## config.mk

```make
export PLATFORM = asap7
export DESIGN_NAME = mem_latency_enqueue
export DESIGN_NICKNAME = d
export VERILOG_FILES = /design/src/rtl/mem_timing_pkg.sv /design/src/rtl/mem_latency_enqueue_ts_fifo.sv /design/src/rtl/mem_latency_enqueue.sv
export SDC_FILE = /design/constraint.sdc
export NUM_CORES = 2
export LEC_CHECK = 0
export BUFFER_PORTS_ARGS = -buffer_cell BUFx2_ASAP7_75t_R
export CAP_MARGIN = 10
export CORE_ASPECT_RATIO = 2
export CORE_MARGIN = 1
export CORE_UTILIZATION = 30
export CORNER = WC
export DETAILED_ROUTE_END_ITERATION = 8
export PLACE_DENSITY = 0.49
export SYNTH_ARGS = -nofsm -noshare
export SYNTH_HDL_FRONTEND = slang
export SYNTH_SLANG_ARGS = --single-unit
export TNS_END_PERCENT = 5
```

## constraint.sdc

```tcl
# times in ps, capacitances in fF
create_clock -name clk -period 1590 [get_ports clk]
set_input_delay 0 -clock clk [delete_from_list [all_inputs] [get_ports clk]]
set_output_delay 0 -clock clk [all_outputs]
set_load 0.5 [all_outputs]
```

## src/rtl/mem_timing_pkg.sv

```systemverilog
// Shared encodings and helpers for the LSU memory-timing path.
package mem_timing_pkg;

  localparam int SIZE_COUNT   = 16;
  localparam int SIZE_RAM_LOG = 5;

  localparam logic [1:0] MT_L1     = 2'd0;
  localparam logic [1:0] MT_L2     = 2'd1;
  localparam logic [1:0] MT_DRAM   = 2'd2;
  localparam logic [1:0] MT_SHARED = 2'd3;

  // An out-time of all ones marks an empty FIFO head, so no real entry may carry it.
  localparam logic [SIZE_COUNT-1:0] MT_SENTINEL = '1;

  function automatic int mt_latency(input logic [1:0] cls, input int lat_l1,
                                    input int lat_l2, input int lat_dram,
                                    input int lat_shared);
    case (cls)
      MT_L1:   return lat_l1;
      MT_L2:   return lat_l2;
      MT_DRAM: return lat_dram;
      default: return lat_shared;
    endcase
  endfunction

endpackage

```

## src/rtl/mem_latency_enqueue_ts_fifo.sv

```systemverilog
// Single-class timestamped FIFO; head fields are read from storage at the read pointer,
// and an empty FIFO shows an all-ones out-time with zeroed payload.
module ts_fifo #(
  parameter int DEPTH     = 8,
  parameter int DEPTH_LOG = 3,
  parameter int W_TIME    = 16,
  parameter int W_ADDR    = 32,
  parameter int W_RAM     = 5
) (
  input  logic              clk,
  input  logic              reset,
  input  logic              push_i,
  input  logic              pop_i,
  input  logic [W_TIME-1:0] out_time_i,
  input  logic [W_TIME-1:0] in_time_i,
  input  logic [W_ADDR-1:0] addr_i,
  input  logic [W_RAM-1:0]  ram_addr_i,
  output logic [W_TIME-1:0] out_time_o,
  output logic [W_TIME-1:0] in_time_o,
  output logic [W_ADDR-1:0] addr_o,
  output logic [W_RAM-1:0]  ram_addr_o,
  output logic              empty_o,
  output logic              full_o
);

  typedef struct packed {
    logic [W_TIME-1:0] out_time;
    logic [W_TIME-1:0] in_time;
    logic [W_ADDR-1:0] addr;
    logic [W_RAM-1:0]  ram_addr;
  } entry_t;

  entry_t               mem_q [DEPTH];
  logic [DEPTH_LOG-1:0] wr_ptr_q, wr_ptr_d, rd_ptr_q, rd_ptr_d;
  logic [DEPTH_LOG:0]   cnt_q, cnt_d;
  logic                 do_push, do_pop;
  entry_t               head;

  assign empty_o = (cnt_q == '0);
  assign full_o  = (cnt_q == (DEPTH_LOG+1)'(DEPTH));
  assign do_push = push_i & ~full_o;
  assign do_pop  = pop_i & ~empty_o;

  always_comb begin
    wr_ptr_d = wr_ptr_q;
    rd_ptr_d = rd_ptr_q;
    cnt_d    = cnt_q;
    if (do_push) wr_ptr_d = wr_ptr_q + 1'b1;
    if (do_pop)  rd_ptr_d = rd_ptr_q + 1'b1;
    case ({do_push, do_pop})
      2'b10:   cnt_d = cnt_q + 1'b1;
      2'b01:   cnt_d = cnt_q - 1'b1;
      default: cnt_d = cnt_q;
    endcase
  end

  always_ff @(posedge clk) begin
    if (reset) begin
      wr_ptr_q <= '0;
      rd_ptr_q <= '0;
      cnt_q    <= '0;
    end else begin
      wr_ptr_q <= wr_ptr_d;
      rd_ptr_q <= rd_ptr_d;
      cnt_q    <= cnt_d;
    end
  end

  // Storage is not reset; the occupancy count alone decides what is valid.
  always_ff @(posedge clk) begin
    if (do_push) mem_q[wr_ptr_q] <= '{out_time_i, in_time_i, addr_i, ram_addr_i};
  end

  assign head       = mem_q[rd_ptr_q];
  assign out_time_o = empty_o ? '1 : head.out_time;
  assign in_time_o  = empty_o ? '0 : head.in_time;
  assign addr_o     = empty_o ? '0 : head.addr;
  assign ram_addr_o = empty_o ? '0 : head.ram_addr;

endmodule

```

## src/rtl/mem_latency_enqueue.sv

```systemverilog
// Write side of the per-class latency FIFOs: classify, timestamp and enqueue LSU
// requests; expose each class head to the time-check arbiter and pop on its grant.
module mem_latency_enqueue
  import mem_timing_pkg::*;
#(
  parameter int DEPTH        = 8,
  parameter int DEPTH_LOG    = 3,
  parameter int SIZE_ADDR    = 32,
  parameter int SIZE_RAM_LOG = mem_timing_pkg::SIZE_RAM_LOG,
  parameter int SIZE_COUNT   = mem_timing_pkg::SIZE_COUNT,
  parameter int LAT_L1       = 4,
  parameter int LAT_L2       = 20,
  parameter int LAT_DRAM     = 100,
  parameter int LAT_SHARED   = 2
) (
  input  logic                      clk,
  input  logic                      reset,
  input  logic                      stall,
  input  logic [SIZE_COUNT-1:0]     count,
  input  logic                      req_valid,
  input  logic [1:0]                req_type,
  input  logic [SIZE_ADDR-1:0]      req_addr,
  input  logic [SIZE_RAM_LOG-1:0]   req_ram_addr,
  output logic                      req_ready,
  input  logic                      pop_valid,
  input  logic [1:0]                pop_type,
  output logic [4*SIZE_COUNT-1:0]   head_out_time,
  output logic [4*SIZE_COUNT-1:0]   head_in_time,
  output logic [4*SIZE_ADDR-1:0]    head_addr,
  output logic [4*SIZE_RAM_LOG-1:0] head_ram_addr,
  output logic [3:0]                empty,
  output logic [3:0]                full,
  output logic                      pop_err
);

  localparam logic [SIZE_COUNT-1:0] SENTINEL = {SIZE_COUNT{1'b1}};

  logic                  push_fire, pop_fire;
  logic [SIZE_COUNT-1:0] lat, out_sum, out_time;
  logic                  pop_err_q, pop_err_d;

  assign req_ready = ~full[req_type] & ~stall;
  assign push_fire = req_valid & req_ready;
  assign pop_fire  = pop_valid & ~stall;

  assign lat      = SIZE_COUNT'(mt_latency(req_type, LAT_L1, LAT_L2, LAT_DRAM, LAT_SHARED));
  assign out_sum  = count + lat;
  // Pulling a sentinel-valued deadline one cycle early keeps it distinguishable from empty.
  assign out_time = (out_sum == SENTINEL) ? SENTINEL - 1'b1 : out_sum;

  always_comb begin
    pop_err_d = pop_err_q;
    if (pop_fire && empty[pop_type]) pop_err_d = 1'b1;
  end

  always_ff @(posedge clk) begin
    if (reset) pop_err_q <= 1'b0;
    else       pop_err_q <= pop_err_d;
  end

  assign pop_err = pop_err_q;

  for (genvar k = 0; k < 4; k++) begin : g_cls
    ts_fifo #(
      .DEPTH    (DEPTH),
      .DEPTH_LOG(DEPTH_LOG),
      .W_TIME   (SIZE_COUNT),
      .W_ADDR   (SIZE_ADDR),
      .W_RAM    (SIZE_RAM_LOG)
    ) u_fifo (
      .clk       (clk),
      .reset     (reset),
      .push_i    (push_fire && (req_type == 2'(k))),
      .pop_i     (pop_fire && (pop_type == 2'(k))),
      .out_time_i(out_time),
      .in_time_i (count),
      .addr_i    (req_addr),
      .ram_addr_i(req_ram_addr),
      .out_time_o(head_out_time[k*SIZE_COUNT +: SIZE_COUNT]),
      .in_time_o (head_in_time[k*SIZE_COUNT +: SIZE_COUNT]),
      .addr_o    (head_addr[k*SIZE_ADDR +: SIZE_ADDR]),
      .ram_addr_o(head_ram_addr[k*SIZE_RAM_LOG +: SIZE_RAM_LOG]),
      .empty_o   (empty[k]),
      .full_o    (full[k])
    );
  end

endmodule

```

==> metrics.log <==
[metrics] Post-Route Setup TNS: 0 ps
[metrics] source-to-sink clock delay at the later pin of the worst-skew pair: 180 ps
[metrics] drt drc: 0
[metrics] launch instance of the worst register-to-register path: g_cls[1].u_fifo.cnt_q[1]
[metrics] detailed-route wire length per cell: about 3.3 µm
[metrics] top sig layer: M5
[metrics] clock transition at the registers of the reported paths: roughly 24 ps
[metrics] input/output buffers: about 350
[metrics] maximum VDD drop: roughly 1.1 mV
[metrics] failing checks: slew limit
[metrics] PwrDens: between 1500 and 2000 nW/µm²
[metrics] global-route wire length before repair: 62140 µm
[metrics] hold_buf cts: between 300 and 400
[metrics] placement-stage cell area: 1514 µm²
[metrics] WL M3: 23610 µm
[metrics] vias after detailed routing: 106100
[metrics] post_cts resized: 0
[metrics] Critical path origin: g_cls[1].u_fifo.cnt_q[1]
[metrics] aggregate global routing overflow: 0
[metrics] nets@finish: between 10000 and 15000
[metrics] hold-critical path endpoint: g_cls[0].u_fifo.wr_ptr_q[1]
[metrics] Final GP Congestion: 0.5526
[metrics] worst clock skew: about 18 ps
[metrics] static leakage power: between 20000 and 25000 nW
[metrics] Post-Synthesis Net Count: 12550
[metrics] distinct cell type count of the synthesized netlist: 34
[metrics] post-CTS setup repair buffer count: 0
[metrics] antenna-violating nets left: 0
[metrics] final worst-path cycle share: 0.6356
[metrics] worst hold path depth: 6
[metrics] endpoint of the most critical register-to-register path: g_cls[1].u_fifo.mem_q[4][26]
[metrics] number of synthesized register bits: 2261
[metrics] category of the critical setup timing path: flip-flop to flip-flop
[metrics] synthesis-to-finish area growth: 4.774%
[metrics] Initial Util: 0.3012
[metrics] half-perimeter wire length after placement: ~27000 µm
[metrics] FF-to-FF setup slack: 579 ps
[metrics] clock tree from TritonCTS: built
[metrics] diode count: 0
[metrics] die extent in x: around 53 µm
[metrics] hold wc startpoint: req_valid
[metrics] Least-Margin Pin Slew: ~350 ps
[metrics] clock root cell: BUFx24_ASAP7_75t_R
[metrics] number of standard cells after synthesis: roughly 12000
[metrics] run status: finished, violations left
[metrics] average cell area after synthesis: around 0.12 µm²
[metrics] data arrival time of the worst path: roughly 1200 ps
[metrics] area of the die: between 5000 and 6000 µm²
[metrics] clock period minus final worst setup slack: 1011 ps
[metrics] minimum hold slack: 34.96 ps
[metrics] number of max-slew violations in the final report: 34
[metrics] sequential-to-total area share from yosys stat: 0.4305
[metrics] TritonCTS Buffers: about 120
[metrics] core region area: approximately 5000 µm²
[metrics] yosys warns: 1
[metrics] length of routed wiring on M2: 17800 µm
[metrics] Final Hold Viols: 0
[metrics] most frequent standard cell in the layout excluding fill and tap cells: DFFHQNx1_ASAP7_75t_R
[metrics] via density per instance: around 7.9
[metrics] max-cap check violation count: 0
[metrics] timing-limited maximum frequency: around 990 MHz
[metrics] Setup-failing EPs final: 0
[metrics] commonest non-fill, non-tap cells in the layout: DFFHQNx1_ASAP7_75t_R, AO21x1_ASAP7_75t_R, NAND2x1_ASAP7_75t_R
[metrics] All-Layer GR Usage: 0.09473
[metrics] maximum number of pins on one net before global-route repair: just over 100
[metrics] die span in y: ~100 µm
[metrics] total clock sinks: about 2300
[metrics] Startpoint Class: flip-flop
[metrics] # rows: ~370
[metrics] number of global-route vias before repair: 92690
[metrics] htree depth: 3
[metrics] Worst Path Max Fanout: 68
[metrics] M4 wire length: between 2000 and 2500 µm
[metrics] post-synthesis cell area: between 1500 and 2000 µm²
[metrics] relative slew slack: -0.08596
[metrics] maximum clock path buffer count: 4
[metrics] drt total wl: around 45000 µm
[metrics] total I/O pin count: 348
[metrics] Iteration-0 DRC Markers: 2191
[metrics] required time of the worst setup path: 1758 ps
[metrics] count of TritonRoute iterations in the first routing pass: 6
[metrics] fraction of final layout cells with drive strength greater than 1: 0.3015
[metrics] worst hold path type: primary input to flip-flop
[metrics] FF-to-FF path depth: 11
[metrics] setup repair after global routing missed its margin: false
[metrics] post-route cell area: between 1500 and 2000 µm²
[metrics] element type at the critical path end: flip-flop
-- layer usage --
layer | global-route usage | up-vias
M1 | - | 40110
M2 | 0.2145 | 61700
M3 | 0.2160 | 3879
M4 | 0.01289 | 393
M5 | 0.01036 | 0
M6 | 0 | 0
M7 | 0 | -
-- flip-flops by register name, summed over array words and instances, names as in the netlist, named ones only --
signal,count
g_cls.u_fifo.mem_q,2208
g_cls.u_fifo.wr_ptr_q,12
g_cls.u_fifo.cnt_q,16
pop_err,1
g_cls.u_fifo.rd_ptr_q,12
-- where the power goes --
part	internal (mW)	total, mW	switching [mW]	leakage [nW]
clock	0.700	1.18	0.479	1430
sequential	1.45	1.50	0.0443	6720
combinational	0.187	0.353	0.152	14000
total	2.33	3.03	0.676	22200
-- worst max-delay path by stage --
stage	end	slack [ps]	cells past startpoint
2_1_floorplan	g_cls[1].u_fifo.cnt_q[2]	888	13
3_5_place_dp	g_cls[1].u_fifo.mem_q[4][31]	639	10
3_3_place_gp	g_cls[1].u_fifo.mem_q[4][30]	649	10
4_1_cts	g_cls[1].u_fifo.mem_q[4][31]	597	11
5_1_grt	g_cls[1].u_fifo.mem_q[4][31]	539	11
6_report	g_cls[1].u_fifo.mem_q[4][26]	579	11
-- kinds of logic after synthesis --
| family | share of synthesized area |
|---|---|
| AND/OR/NAND/NOR | 0.2269 |
| flip-flops | 0.4305 |
| XOR/XNOR | 0.004293 |
| AO/OA/AOI/OAI | 0.2406 |
| adder cells (fa/ha/maj) | 0.0002666 |
| buffers and inverters | 0.09747 |
-- synthesized netlist by cell type --
| master | instances | share of area |
|---|---|---|
| BUFx2_ASAP7_75t_R | 1261 | 0.060 |
| BUFx6f_ASAP7_75t_R | 4 | 0.00038 |
| AO21x1_ASAP7_75t_R | 2072 | 0.12 |
| OAI21x1_ASAP7_75t_R | 3 | 0.00023 |
| AOI211x1_ASAP7_75t_R | 3 | 0.00034 |
| OA22x2_ASAP7_75t_R | 1 | 0.000095 |
| AND2x2_ASAP7_75t_R | 806 | 0.046 |
| NOR2x1_ASAP7_75t_R | 942 | 0.054 |
| AND5x1_ASAP7_75t_R | 3 | 0.00023 |
| OA31x2_ASAP7_75t_R | 1 | 0.00014 |
| OA21x2_ASAP7_75t_R | 476 | 0.032 |
| AO22x1_ASAP7_75t_R | 1 | 0.000086 |
| AND3x1_ASAP7_75t_R | 257 | 0.015 |
| AND4x1_ASAP7_75t_R | 24 | 0.0016 |
| OR2x2_ASAP7_75t_R | 108 | 0.0062 |
| DFFHQNx1_ASAP7_75t_R | 2261 | 0.43 |
| AOI22x1_ASAP7_75t_R | 1 | 0.000095 |
| OA211x2_ASAP7_75t_R | 1110 | 0.085 |
| OAI22x1_ASAP7_75t_R | 1 | 0.000095 |
| OR4x1_ASAP7_75t_R | 32 | 0.0021 |
| INVx1_ASAP7_75t_R | 1160 | 0.033 |
| AO32x1_ASAP7_75t_R | 3 | 0.00023 |
| NAND3x1_ASAP7_75t_R | 8 | 0.00084 |
| FAx1_ASAP7_75t_R | 2 | 0.00027 |
| XOR2x2_ASAP7_75t_R | 15 | 0.0016 |
| BUFx4f_ASAP7_75t_R | 6 | 0.00046 |
| OR5x1_ASAP7_75t_R | 5 | 0.00038 |
| BUFx3_ASAP7_75t_R | 61 | 0.0035 |
| AOI21x1_ASAP7_75t_R | 61 | 0.0046 |
| NAND2x1_ASAP7_75t_R | 1354 | 0.077 |
| OR3x1_ASAP7_75t_R | 410 | 0.023 |
| NAND2x2_ASAP7_75t_R | 2 | 0.00019 |
| NOR2x2_ASAP7_75t_R | 1 | 0.000095 |
| XNOR2x2_ASAP7_75t_R | 26 | 0.0027 |
-- through the flow --
step | utilization | instances | total power [mW] | setup WS, ps
6_report | 0.3156 | 13400 | 3.033 | 579.5
5_1_grt | 0.3156 | 13400 | 3.108 | 538.9
4_1_cts | 0.3155 | 13400 | 3.054 | 596.8
3_5_place_dp | 0.2977 | 12850 | 1.887 | 639.1
3_3_place_gp | 0.2977 | 12850 | 1.887 | 649.3
2_1_floorplan | - | 12480 | 1.826 | 887.6
-- critical path: stages (launching register included) --
cell,delay [ps]
DFFHQNx1_ASAP7_75t_R,114
NAND3x1_ASAP7_75t_R,58
OR4x1_ASAP7_75t_R,38
AND4x1_ASAP7_75t_R,72
AND4x1_ASAP7_75t_R,53
BUFx5_ASAP7_75t_R,89
AND4x1_ASAP7_75t_R,164
BUFx6f_ASAP7_75t_R,105
BUFx5_ASAP7_75t_R,115
NOR2x1_ASAP7_75t_R,43
AO21x1_ASAP7_75t_R,40
BUFx2_ASAP7_75t_R,30
-- layout make-up --
| type | count | area [µm²] |
|---|---|---|
| Timing Repair Buffer | 918 | 72.39 |
| Multi-Input combinational cell | 7728 | 722.9 |
| Clock inverter | 24 | 2.683 |
| Tap cell | 1121 | 32.69 |
| Fill cell | 24060 | 3480 |
| Sequential cell | 2261 | 659.7 |
| Clock buffer | 186 | 63.09 |
| Inverter | 1160 | 51.21 |
Power figures use the tool's default switching activity.
